===== src/rtl/execute_muldiv_unit.sv =====
// rtl/execute_muldiv_unit.sv - iterative RV32M/RV64M multiply/divide unit for the Execute stage
//
// Purpose: radix-2 shift-add multiplier and restoring divider sharing one
// 2*XLEN accumulator. One bit is processed per CALC cycle. Divide-by-zero and
// signed overflow are resolved at accept and skip CALC.
//
// Ports:
//   clk_i, reset_n_i          clock, asynchronous active-low reset
//   flush_i                   kill accepted / in-flight operation
//   valid_i, ready_o          request handshake (ready_o high only in IDLE)
//   op_i, src_a_i, src_b_i    M-extension funct3 and forwarded operands
//   tag_i                     destination register tag
//   valid_o, ready_i          result handshake
//   result_o, tag_o           registered result and its tag
//   busy_o                    stall request, high whenever not IDLE
module execute_muldiv_unit #(
    parameter int XLEN  = 32,
    parameter int TAG_W = 5
) (
    input  logic             clk_i,
    input  logic             reset_n_i,
    input  logic             flush_i,
    input  logic             valid_i,
    output logic             ready_o,
    input  logic [2:0]       op_i,
    input  logic [XLEN-1:0]  src_a_i,
    input  logic [XLEN-1:0]  src_b_i,
    input  logic [TAG_W-1:0] tag_i,
    output logic             valid_o,
    input  logic             ready_i,
    output logic [XLEN-1:0]  result_o,
    output logic [TAG_W-1:0] tag_o,
    output logic             busy_o
);

    localparam int CNT_W = $clog2(XLEN);
    localparam logic [CNT_W-1:0] CNT_LAST = CNT_W'(XLEN - 1);
    localparam logic [XLEN-1:0]  MOST_NEG = {1'b1, {(XLEN-1){1'b0}}};

    typedef enum logic [1:0] {
        S_IDLE = 2'd0,
        S_CALC = 2'd1,
        S_DONE = 2'd2
    } state_t;

    state_t              state_q, state_d;
    logic [2:0]          op_q, op_d;
    logic [TAG_W-1:0]    tag_q, tag_d;
    logic [CNT_W-1:0]    cnt_q, cnt_d;
    logic [XLEN-1:0]     opnd_q, opnd_d;      // multiplicand or divisor magnitude
    logic [2*XLEN-1:0]   acc_q, acc_d;        // {product hi, multiplier} or {remainder, quotient/dividend}
    logic                neg_q, neg_d;        // product / quotient must be negated
    logic                rneg_q, rneg_d;      // remainder must be negated (dividend sign)
    logic [XLEN-1:0]     result_q, result_d;

    // Operand decode at accept
    logic            in_is_div;
    logic            a_signed, b_signed;
    logic            a_neg, b_neg;
    logic [XLEN-1:0] a_mag, b_mag;
    logic            div_by_zero, div_ovf;

    always_comb begin
        in_is_div   = op_i[2];
        // DIV/REM are signed (funct3[0]=0); MULH signs both, MULHSU signs rs1 only.
        a_signed    = in_is_div ? ~op_i[0] : (op_i[1:0] == 2'b01 || op_i[1:0] == 2'b10);
        b_signed    = in_is_div ? ~op_i[0] : (op_i[1:0] == 2'b01);
        a_neg       = a_signed & src_a_i[XLEN-1];
        b_neg       = b_signed & src_b_i[XLEN-1];
        a_mag       = a_neg ? (~src_a_i + 1'b1) : src_a_i;
        b_mag       = b_neg ? (~src_b_i + 1'b1) : src_b_i;
        div_by_zero = in_is_div & (src_b_i == '0);
        div_ovf     = in_is_div & ~op_i[0] & (src_a_i == MOST_NEG) & (&src_b_i);
    end

    // One iteration of each datapath
    logic [XLEN:0]     mul_sum;
    logic [2*XLEN-1:0] mul_next;
    logic [XLEN:0]     div_shift;
    logic [XLEN:0]     div_diff;
    logic              div_qbit;
    logic [2*XLEN-1:0] div_next;

    always_comb begin
        // Shift-add: add multiplicand to the high half when the current
        // multiplier bit (acc LSB) is set, then shift the whole accumulator right.
        mul_sum   = {1'b0, acc_q[2*XLEN-1:XLEN]} + (acc_q[0] ? {1'b0, opnd_q} : '0);
        mul_next  = {mul_sum, acc_q[XLEN-1:1]};

        // Restoring divide: bring in the next dividend bit, trial-subtract,
        // keep the difference only when it did not borrow.
        div_shift = {acc_q[2*XLEN-1:XLEN], acc_q[XLEN-1]};
        div_diff  = div_shift - {1'b0, opnd_q};
        div_qbit  = ~div_diff[XLEN];
        div_next  = {(div_qbit ? div_diff[XLEN-1:0] : div_shift[XLEN-1:0]),
                     acc_q[XLEN-2:0], div_qbit};
    end

    // Final sign fix-up and result selection
    logic [2*XLEN-1:0] prod_s;
    logic [XLEN-1:0]   quo, rem;
    logic [XLEN-1:0]   mul_res, div_res;

    always_comb begin
        prod_s  = neg_q ? (~mul_next + 1'b1) : mul_next;
        mul_res = (op_q[1:0] == 2'b00) ? prod_s[XLEN-1:0] : prod_s[2*XLEN-1:XLEN];
        quo     = div_next[XLEN-1:0];
        rem     = div_next[2*XLEN-1:XLEN];
        if (op_q[1]) begin
            div_res = rneg_q ? (~rem + 1'b1) : rem;
        end else begin
            div_res = neg_q ? (~quo + 1'b1) : quo;
        end
    end

    // Next-state logic
    always_comb begin
        state_d  = state_q;
        op_d     = op_q;
        tag_d    = tag_q;
        cnt_d    = cnt_q;
        opnd_d   = opnd_q;
        acc_d    = acc_q;
        neg_d    = neg_q;
        rneg_d   = rneg_q;
        result_d = result_q;

        if (flush_i) begin
            state_d = S_IDLE;
        end else begin
            case (state_q)
                S_IDLE: begin
                    if (valid_i) begin
                        op_d   = op_i;
                        tag_d  = tag_i;
                        cnt_d  = '0;
                        neg_d  = a_neg ^ b_neg;
                        rneg_d = a_neg;
                        if (in_is_div) begin
                            opnd_d = b_mag;
                            acc_d  = {{XLEN{1'b0}}, a_mag};
                        end else begin
                            opnd_d = a_mag;
                            acc_d  = {{XLEN{1'b0}}, b_mag};
                        end
                        if (div_by_zero) begin
                            result_d = op_i[1] ? src_a_i : '1;
                            state_d  = S_DONE;
                        end else if (div_ovf) begin
                            result_d = op_i[1] ? '0 : src_a_i;
                            state_d  = S_DONE;
                        end else begin
                            state_d  = S_CALC;
                        end
                    end
                end
                S_CALC: begin
                    acc_d = op_q[2] ? div_next : mul_next;
                    if (cnt_q == CNT_LAST) begin
                        result_d = op_q[2] ? div_res : mul_res;
                        state_d  = S_DONE;
                    end else begin
                        cnt_d = cnt_q + CNT_W'(1);
                    end
                end
                S_DONE: begin
                    if (ready_i) begin
                        state_d = S_IDLE;
                    end
                end
                default: begin
                    state_d = S_IDLE;
                end
            endcase
        end
    end

    always_ff @(posedge clk_i or negedge reset_n_i) begin
        if (!reset_n_i) begin
            state_q  <= S_IDLE;
            op_q     <= '0;
            tag_q    <= '0;
            cnt_q    <= '0;
            opnd_q   <= '0;
            acc_q    <= '0;
            neg_q    <= 1'b0;
            rneg_q   <= 1'b0;
            result_q <= '0;
        end else begin
            state_q  <= state_d;
            op_q     <= op_d;
            tag_q    <= tag_d;
            cnt_q    <= cnt_d;
            opnd_q   <= opnd_d;
            acc_q    <= acc_d;
            neg_q    <= neg_d;
            rneg_q   <= rneg_d;
            result_q <= result_d;
        end
    end

    assign ready_o  = (state_q == S_IDLE);
    assign busy_o   = (state_q != S_IDLE);
    assign valid_o  = (state_q == S_DONE);
    assign result_o = result_q;
    assign tag_o    = tag_q;

endmodule


===== config.mk =====
export PLATFORM = ihp-sg13g2
export DESIGN_NAME = execute_muldiv_unit
export DESIGN_NICKNAME = d
export VERILOG_FILES = /design/src/rtl/execute_muldiv_unit.sv
export SDC_FILE = /design/constraint.sdc
export NUM_CORES = 1
export LEC_CHECK = 0
export BUFFER_PORTS_ARGS = -buffer_cell sg13g2_buf_2
export CAP_MARGIN = 5
export CORE_MARGIN = 17
export CORE_UTILIZATION = 50
export DETAILED_ROUTE_END_ITERATION = 16
export GPL_ROUTABILITY_DRIVEN = 0
export PLACE_DENSITY = 0.68
export SLEW_MARGIN = 40
export SYNTH_ARGS = -nofsm -noshare
export SYNTH_HDL_FRONTEND = slang
export SYNTH_SLANG_ARGS = --single-unit

===== constraint.sdc =====
create_clock -name clk_i -period 4.31 [get_ports clk_i]
set_input_delay 0 -clock clk_i [delete_from_list [all_inputs] [get_ports clk_i]]
set_output_delay 0 -clock clk_i [all_outputs]
set_load 0.005 [all_outputs]

-- Word-level counts from Yosys, hierarchy flattened
Index checks and enable logic that the tools add are counted.
- $add $sub $neg: 8
- bitwise logic cells: 15
- multiplexer cells: 34
- equal/unequal tests: 13
- reductions and logical operators: 12
- operators with widths (operator ; number):
    $mux 32 ; 17
    $mux 64 ; 3
    $add 32x1->32 const B ; 4
    $not 32->32 ; 4
    $pmux 64 s2 ; 1
    $add 64x1->64 const B ; 1
    $not 64->64 ; 1
    $pmux 32 s2 ; 1
    $add 32x32->33 ; 1
    $sub 33x32->33 ; 1
    $eq 32x32->1 const B ; 1
    $logic_not 32->1 ; 1
    $reduce_and 32->1 ; 1
    $mux 2 ; 6
    $mux 5 ; 2
    $pmux 5 s2 ; 1
    $reduce_and 3->1 ; 3
    $and 1x1->1 ; 6
    $ne 2x2->1 const B ; 3
    $ne 3x3->1 const B ; 2
    $pmux 2 s3 ; 1
    $add 5x1->5 const B ; 1
    $eq 5x5->1 const B ; 1
    $reduce_and 5->1 ; 1
    11 further kinds ; 18
- word-level logic and storage cells: 91
- register bits after elaboration: 145
- output and inout bits: 40
- bits of input ports: 77

-- Depth between registers and ports, before layout
Gate-level depths: netlist of run 1.
- word-level depth: 9
- depth in mapped cells: 27

-- Least setup slack after synthesis of run 1
No wires, ideal clock.
- path type: flip-flop to flip-flop
- start: register opnd_q[7]
- end: register result_q[31], in the netlist result_o[31]
- cell stages (with the launch flop): 26
- buffers on the path: 8
- data arrival time: 2957 ps
- path slack: 1226 ps
- clock period less this slack: 3084 ps
- required time: 4184 ps
- path through: dfrbpq_1 buf_8 nor2b_2 o21ai_1 buf_4 nor4_2 a21o_2 buf_8 a221oi_1 buf_4 nand3b_1 buf_4 buf_16 a221oi_1 or3_2 nand4_1 nor4_2 nand4_1 buf_4 nor3_2 nand4_1 buf_4 nor2_1 a21o_1 mux2_1 o21ai_1
- word-level cells in the longest chain between the ends: 9
- elaborated cells on any way between the ends: 19
- those cells by class: 5 x add/sub; 10 x mux; 4 x bitwise
- RTL lines (what ; line ; source):
    start, declared ; 50 ; logic [XLEN-1:0] opnd_q, opnd_d;
    start signal, assigned ; 194 ; opnd_q <= opnd_d;
    $mux 32 or $sub 33x32->33 (tied branches) ; 87, 93 ;
    $add 32x32->33 (tied with other cells) ; 87 ; mul_sum = {1'b0, acc_q[2*XLEN-1:XLEN]} + (acc_q[0] ? {1'b0, opnd_q} : '0);
    $not 64->64 (tied with other cells) ; 105 ; prod_s = neg_q ? (~mul_next + 1'b1) : mul_next;
    $add 64x1->64 (tied with other cells) ; 105 ;
    $mux 64 (tied with other cells) ; 105 ;
    $mux 32, on equally long branches ; 106, 109 ;
    $mux 32 * ; 160 ; result_d = op_q[2] ? div_res : mul_res;
    $mux 32 * ; 159 ; if (cnt_q == CNT_LAST) begin
    $pmux 32 s2 * ; 131 ; case (state_q)
    end signal, assigned ; 198 ; result_q <= result_d;
    end, declared ; 54 ; logic [XLEN-1:0] result_q, result_d;
Mark *: on every way between the ends. The rest lies on a longest branch, timed or not. The select of a mux whose other input is x is not followed.
A chain may end at the register's enable or synchronous reset.

-- Worst setup path in the final report of run 1
- start: register opnd_q[22]
- end: register result_q[31], in the netlist result_o[31]
Same word-level chain as after synthesis.

==> results of run 1 <==
final cells by class:
cell class / count / area (sq um)
clock inverters: 15 / 81.65
clock buffers: 49 / 1504
repair buffers: 433 / 3736
multi-input cells: 2269 / 23130
fillers: 3920 / 30840
flip-flops and latches: 145 / 7103
inverters: 87 / 484.4
synthesized netlist by cell type, drive strengths merged:
| cell | instances |
|---|---|
| buf | 385 |
| nand2 | 374 |
| o21ai | 331 |
| a21oi | 270 |
| nor2 | 257 |
| xnor2 | 194 |
| dfrbpq | 145 |
| xor2 | 99 |
| inv | 87 |
| a221oi | 86 |
| mux2 | 86 |
| nand2b | 80 |
| nor3 | 69 |
| and2 | 61 |
| nand3 | 58 |
| nor2b | 47 |
| or2 | 47 |
| a21o | 46 |
| nand4 | 33 |
| nor4 | 33 |
| a22oi | 27 |
| and3 | 19 |
| or3 | 16 |
| nand3b | 15 |
| and4 | 12 |
| or4 | 9 |
metal layers:
metal	part of all wire	GRT usage	vias to the layer above
Metal2	0.47	0.3074	9531
Metal3	0.47	0.2226	898
Metal4	0.058	0.002311	9
Metal1	-	-	10000
Metal5	0.0012	0.0002390	-
tightest hold or removal path: stages:
cell and delay (ps):
buf_2 70, xnor2_1 120, a221oi_1 80, a21oi_1 50
o21ai_1 50
flip-flops by register name (all words and copies together), names as in the netlist:
register,count
rneg_q,1
result_o,32
neg_q,1
state_q,2
cnt_q,5
acc_q,64
tag_o,5
op_q,3
opnd_q,32
power by group:
part	internal, mW	total [mW]	switching (mW)
sequential	2.32	2.65	0.329
combinational	1.57	4.00	2.44
clock	1.11	1.64	0.527
total	5.00	8.29	3.29
worst max path at each step:
stage	startpoint	slack [ps]	cells after the start	to
global route	opnd_q[22]$_DFFE_PN0P_	40	18	result_o[30]$_DFFE_PN0P_
detailed placement	opnd_q[7]$_DFFE_PN0P_	300	19	result_o[31]$_DFFE_PN0P_
finish	opnd_q[22]$_DFFE_PN0P_	360	18	result_o[31]$_DFFE_PN0P_
global placement	opnd_q[7]$_DFFE_PN0P_	440	19	result_o[31]$_DFFE_PN0P_
CTS	opnd_q[7]$_DFFE_PN0P_	290	19	result_o[30]$_DFFE_PN0P_
floorplan	opnd_q[7]$_DFFE_PN0P_	1230	25	result_o[31]$_DFFE_PN0P_
cell families (layout without fill, tap and decap cells):
logic type                count (synthesis)  in the layout  synth area share
buffers and inverters                   472            584            0.1117
muxes                                    86             86           0.04585
and+or+nand+nor                        1130           1130            0.2855
DFF                                     145            145            0.2087
AOI/OAI and AO/OA                       760            760            0.2232
xor gates and xnor gates                293            293            0.1250
placed cells by master (no fill, tap or decap), types with 98 or more instances in the layout:
cell | netlist | routed
nor2_1 | 255 | 255
buf_1 | 273 | 273
a21oi_1 | 267 | 267
inv_1 | 83 | 98
dfrbpq_1 | 145 | 145
xor2_1 | 99 | 99
o21ai_1 | 331 | 331
nand2_1 | 370 | 370
buf_2 | 69 | 118
xnor2_1 | 194 | 194
repair_timing:
item	CTS	global route
endpoints found under the setup margin	0	2
hold buffers	41	0
hold endpoints to repair	50	0
setup buffers	0	1
stage by stage:
stage	area, sq um	hold WS, ps	utilization
detailed placement	33770	196.2	0.5049
global route	36040	9.927	0.5389
finish	36040	27.23	0.5389
CTS	36020	0.2957	0.5387
floorplan	34030	97.01	-
global placement	33770	191.7	0.5049
==> out/qor.yml, run 1 <==
die_h_um: 294.9
wl_metal2_mm: 41.13
metal4WireLength_mm: 5.069
rsz0062_at_grt: "false"
fin_tns_setup_ps: 0
drc: 0
dr.pass1.iters: 5
routed_wl_mm: 87.78
hold_depth: 5
coreArea_sq_mm: 0.06687
synth_area_sq_mm: 0.03403
ir_drop_v: 0.005098
r2r.worst_path.cells: 18
insertion_delay_ps: 390
grt_pass1_wl_mm: 134.3
hpwl_mm: 71.74
yosysTopAreaCellShare: 0.2087
r2r-start: "opnd_q[22]$_DFFE_PN0P_"
worst_pin_slew_ps: 627.6
max_freq_mhz: 253.1
finalSetupViolations: 0
synth_nets: 2963
status: "complete, but fails checks"
num_tap_cells: 0
hp-class: "in -> reg"
cts_root_buffer: "buf_8"
drt_iter0_drc: 1650
pin_count: 117
r2r_setup_slack_ps: 360
antenna_found_initial: 0
skew_ps: 15.36
period_share: 0.9167
row_count: 68
cp_max_fo: 8
ys_seq_area_frac: 0.2087
cts_sinks: 145
vias_per_cell: 6.818
hold_violations: 0
grt_max_degree: 17
cts_tree: "built"
synth_cell_types: 41
place_ws_ps: 297.8
avgSynthCellArea_sq_um: 11.79
cp.buffers_inverters: 2
critPathCaptureType: "flop"
num_vias: 20440
report.final.slew_viol_count: 0
die_area_sq_mm: 0.08696
place_inst: 2892
netlist_instances: 2886
cts_buffers: 49
die_w_um: 294.9
port_buffers: 116
yosysTopAreaCell: "dfrbpq_1"
instances_no_fill: 2998
path_clk_slew_ps: 30
power.density_mw_per_mm2: 230.2
initial_utilization: 0.5089
power_mw: 8.294
detail-route-antenna-nets: 0
cp_slowest_cell: "nand3_1"
wl_metal3_mm: 41.47
holdPathEnd: "acc_q[15]$_DFFE_PN0P_"
drive_gt1_frac: 0.06738
grt.total_usage: 0.1312
htreeDepth: 5
max_stage_delay_ps: 490
overflow: 0
cap_violations: 0
routedWlPerCell_um: 29.28
r2r_end: "result_o[31]$_DFFE_PN0P_"
ys_seq_elements: 145
cts_buffer_depth: 3
areaGrowthSynthToFinish_pct: 5.891
required_ps: 4570
path_class: "reg -> reg"
yosysWarningCount: 1
critical_path.cell_chain: "nand2b_1 -> a21oi_1 -> a21oi_1 -> o21ai_1 -> a221oi_1 -> a221oi_1 -> nand3_1 -> nand2_2 -> buf_1 -> buf_1 -> nand4_1 -> xnor2_1 -> and2_1 -> nand4_1 -> nor2_1 -> a21o_1 -> mux2_1 -> o21ai_1"
grt_pass1_vias: 19740
max_slew_margin: 0.7497
p_leak_nw: 2112
crit_arrival_ps: 4210
final_nets: 3062
hold_start: "src_b_i[15]"
violations: "fanout limit"
cp-start-kind: "flop"
cp_top_family: "simple AND/OR/NAND/NOR gates"
ys_top_cells_by_area: "dfrbpq_1, o21ai_1, xnor2_1, nand2_1, a21oi_1"
fin_ws_ps: 358.9
cts_resized: 0
num_antenna_cells: 0
period_needed_ps: 3951
drv_fanout: 1
Note: power is estimated with default switching activity, not from simulation.
==> run 2: changes to the inputs <==
Settings changed: RECOVER_POWER from default to 25.
==> run 2 against run 1 <==
Against the previous run:
- the run still ends with fanout limit unresolved
- critical path type unchanged
- critical endpoint unchanged
- flip-flop and latch count is the same
- global-route usage unchanged
- clock power hardly changed
- worst setup slack better by 42 ps
- largest power group unchanged
- total power down 0.39%
- final cell count unchanged
- highest routed layer unchanged
- clock skew shrank 0.70 ps
- combinational power about the same
==> out/qor.yml, run 2 (same netlist as run 1, synthesis figures left out) <==
path_clk_slew_ps: 30
num_vias: 20420
grt_max_degree: 17
design_area_sq_mm: 0.03596
cts_buffers: 49
vias_per_cell: 6.812
required_ps: 4570
num_tap_cells: 0
skew_ps: 14.66
drc: 0
areaGrowthSynthToFinish_pct: 5.678
post-route-util: 0.5378
num_antenna_cells: 0
cts_tree: "built"
rsz0062_at_grt: "false"
cts_root_buffer: "buf_8"
grt.total_usage: 0.1312
top_register: "acc_q"
wl_metal3_mm: 41.56
violations: "fanout limit"
initial_utilization: 0.5089
metal4WireLength_mm: 5.140
die_w_um: 294.9
instances_no_fill: 2998
largest_register_ffs: 64
overflow: 0
hpwl_mm: 71.74
final_nets: 3062
grt_pass1_vias: 19740
report.final.slew_viol_count: 0
final_common_cell: "nand2_1"
cts_sinks: 145
hold_violations: 0
cap_violations: 0
critPathCaptureType: "flop"
die_h_um: 294.9
fin_tns_setup_ps: 0
port_buffers: 116
period_needed_ps: 3909
cp_max_fo: 8
die_area_sq_mm: 0.08696
crit_arrival_ps: 4170
coreArea_sq_mm: 0.06687
layout_common_cells: "nand2_1, o21ai_1, buf_1, a21oi_1, nor2_1"
antenna_found_initial: 0
status: "complete, but fails checks"
detail-route-antenna-nets: 0
path_class: "reg -> reg"
placed_cell_area_sq_mm: 0.03377
drive_gt1_frac: 0.05404
routed.top_layer: "Metal5"
power.density_mw_per_mm2: 229.7
hp-class: "in -> reg"
max_freq_mhz: 255.8
row_count: 68
insertion_delay_ps: 390
finalSetupViolations: 0
wl_metal2_mm: 40.97
worst_pin_slew_ps: 554.4
drv_fanout: 1
routed_wl_mm: 87.75
grt_pass1_wl_mm: 134.3
htreeDepth: 5
drt_iter0_drc: 1583
cts_buffer_depth: 3
period_share: 0.9070
max_slew_margin: 0.7789
routedWlPerCell_um: 29.27
p_leak_nw: 2111
ir_drop_v: 0.005072
dr.pass1.iters: 5
place_inst: 2892
cp-start-kind: "flop"
pin_count: 117
run 2: worst paths after layout:
check	startpoint	end	slack (ps)	cells past startpoint
worst max-delay path	opnd_q[22]$_DFFE_PN0P_	result_o[31]$_DFFE_PN0P_	400	18
worst min-delay path	src_b_i[15]	acc_q[15]$_DFFE_PN0P_	30	5
worst max register to register	opnd_q[22]$_DFFE_PN0P_	result_o[31]$_DFFE_PN0P_	400	18
worst min register to register	result_o[14]$_DFFE_PN0P_	result_o[14]$_DFFE_PN0P_	280	2
max in group asynchronous	reset_n_i	acc_q[61]$_DFFE_PN0P_	2580	7
min in group asynchronous	reset_n_i	result_o[4]$_DFFE_PN0P_	290	2
run 2: final cells by class:
type                       count  area, sq um
multi-input combinational   2269        23130
inverter                      87        484.4
sequential                   145         7103
clock inverter                15        81.65
clock buffer                  49         1504
fill                        3942        30910
timing repair buffer         433         3663
run 2: layer usage:
layer | vias up | track usage
Metal1 | 10010 | -
Metal2 | 9505 | 0.3074
Metal4 | 10 | 0.002311
Metal3 | 900 | 0.2226
Metal5 | - | 0.0002390
run 2: worst max-delay path, stage by stage (launching register included):
cell and delay [ps]:
dfrbpq_1 240, nand2b_1 150, a21oi_1 130, a21oi_1 90, o21ai_1 170, a221oi_1 130
a221oi_1 430, nand3_1 470, nand2_2 150, buf_1 200, buf_1 260, nand4_1 190
xnor2_1 290, and2_1 180, nand4_1 210, nor2_1 110, a21o_1 140, mux2_1 160
o21ai_1 90
run 2: where the power goes:
| group | total [mW] | internal (mW) | switching, mW |
|---|---|---|---|
| logic | 3.97 | 1.54 | 2.43 |
| registers | 2.65 | 2.32 | 0.328 |
| clock network | 1.64 | 1.11 | 0.526 |
run 2: through the flow:
step | hold WS (ps) | setup slack (ps) | power (mW)
global placement | 191.7 | 443.1 | 6.438
floorplan | 97.01 | 1226 | 5.606
CTS | 0.2957 | 293.0 | 8.196
global route | 9.906 | 35.46 | 8.754
finish | 31.93 | 400.9 | 8.262
detailed placement | 196.2 | 297.8 | 6.507
run 2: timing repair:
item,CTS,global route
setup endpoints to repair,0,2
hold endpoints to repair,50,0
resized for setup,0,0
hold buffers,41,0
setup buffers,0,1
==> run 3: changes to the inputs <==
==> constraint.sdc (replaced) <==
create_clock -name clk_i -period 4.31 [get_ports clk_i]
set_input_delay 0 -clock clk_i [delete_from_list [all_inputs] [get_ports clk_i]]
set_output_delay 0 -clock clk_i [all_outputs]
set_load 0.1 [all_outputs]
==> run 3 against run 2 <==
Against the previous run:
- the run still ends with fanout limit unresolved
- worst hold slack about the same
- via count about the same
- register-to-register slack about the same
- count of clock-buffer cells in the layout unchanged
- sequential share of layout area about the same
- clock power about the same
- critical path depth unchanged
==> out/qor.yml, run 3 (same netlist as run 1, synthesis figures left out) <==
final_nets: 3062
num_tap_cells: 0
skew_ps: 14.66
p_leak_nw: 2111
htreeDepth: 5
max_slew_margin: 0.7789
violations: "fanout limit"
period_share: 0.9070
status: "complete, but fails checks"
overflow: 0
path_class: "reg -> reg"
pin_count: 117
insertion_delay_ps: 390
drt_iter0_drc: 1583
required_ps: 4570
hp-class: "in -> reg"
vias_per_cell: 6.812
cts_tree: "built"
largest_register_ffs: 64
grt_max_degree: 17
cap_violations: 0
die_w_um: 294.9
antenna_found_initial: 0
period_needed_ps: 3909
cts_sinks: 145
drv_fanout: 1
worst_pin_slew_ps: 554.4
place_inst: 2892
cts_root_buffer: "buf_8"
die_h_um: 294.9
detail-route-antenna-nets: 0
path_clk_slew_ps: 30
wl_metal3_mm: 41.57
place_ws_ps: 297.8
crit_arrival_ps: 4170
dr.pass1.iters: 5
cp-start-kind: "flop"
initial_utilization: 0.5089
coreArea_sq_mm: 0.06687
metal4WireLength_mm: 5.146
drive_gt1_frac: 0.05437
cts_buffers: 49
grt_pass1_wl_mm: 134.3
max_freq_mhz: 255.8
hpwl_mm: 71.74
final_common_cell: "nand2_1"
grt_pass1_vias: 19740
holdWs_ps: 31.92
fin_ws_ps: 400.9
cp_max_fo: 8
layout_common_cells: "nand2_1, o21ai_1, buf_1, a21oi_1, nor2_1"
wl_metal2_mm: 40.97
num_vias: 20420
grt.total_usage: 0.1312
ir_drop_v: 0.005072
hold_violations: 0
fillCellCount: 3943
rsz0062_at_grt: "false"
critPathCaptureType: "flop"
routed_wl_mm: 87.77
top_register: "acc_q"
areaGrowthSynthToFinish_pct: 5.683
instances_no_fill: 2998
num_antenna_cells: 0
finalSetupViolations: 0
die_area_sq_mm: 0.08696
fin_tns_setup_ps: 0
power.density_mw_per_mm2: 243.3
cts_buffer_depth: 3
report.final.slew_viol_count: 0
cts_resized: 0
row_count: 68
routedWlPerCell_um: 29.28
port_buffers: 116
drc: 0
==> run 3: final cells by class <==
type | instances | area [sq um] | share of cell area
clock buffers | 49 | 1504 | 0.04182
clock inverters | 15 | 81.65 | 0.002270
inverters | 87 | 484.4 | 0.01347
multi-input cells | 2269 | 23130 | 0.6430
flip-flops and latches | 145 | 7103 | 0.1975
repair buffers | 433 | 3665 | 0.1019
==> run 3: stage by stage <==
step,power [mW],util,cell area [sq um]
floorplan,6.095,-,34030
global placement,6.930,0.5049,33770
detailed placement,6.999,0.5049,33770
CTS,8.689,0.5387,36020
global route,9.242,0.5378,35970
finish,8.751,0.5378,35970
==> run 3: power by group <==
part	internal (mW)	switching, mW	total (mW)
Sequential	2.32	0.329	2.65
Combinational	1.54	2.92	4.46
Clock	1.11	0.526	1.64
Total	4.97	3.78	8.75
==> run 3: timing repair <==
action	4_1_cts	5_1_grt
endpoints found under the hold margin	50	0
hold buffers	41	0
setup buffers	0	1
setup endpoints to repair	0	2
==> run 3: path summary, 6_finish.rpt <==
path                                           from                        to  slack [ps]  depth (start not counted)
max in group asynchronous                 reset_n_i     acc_q[61]$_DFFE_PN0P_        2580                          7
hold reg to reg            result_o[14]$_DFFE_PN0P_  result_o[14]$_DFFE_PN0P_         280                          2
hold / removal                          src_b_i[15]     acc_q[15]$_DFFE_PN0P_          30                          5
setup reg to reg             opnd_q[22]$_DFFE_PN0P_  result_o[31]$_DFFE_PN0P_         400                         18
setup / recovery             opnd_q[22]$_DFFE_PN0P_  result_o[31]$_DFFE_PN0P_         400                         18
min in group asynchronous                 reset_n_i   result_o[4]$_DFFE_PN0P_         290                          2
==> run 3: worst max-delay path, stage by stage, from the launching register on <==
cell and delay, ps:
dfrbpq_1 240, nand2b_1 150, a21oi_1 130, a21oi_1 90, o21ai_1 170, a221oi_1 130, a221oi_1 430, nand3_1 470
nand2_2 150, buf_1 200, buf_1 260, nand4_1 190, xnor2_1 290, and2_1 180, nand4_1 210, nor2_1 110
a21o_1 140, mux2_1 160, o21ai_1 90
==> run 3: layer usage <==
metal / part of all wire / vias up / GRT usage
Metal4: 0.059 / 10 / 0.002311
Metal2: 0.47 / 9500 / 0.3074
Metal1: - / 10010 / -
Metal3: 0.47 / 904 / 0.2226
Metal5: 0.00093 / - / 0.0002390
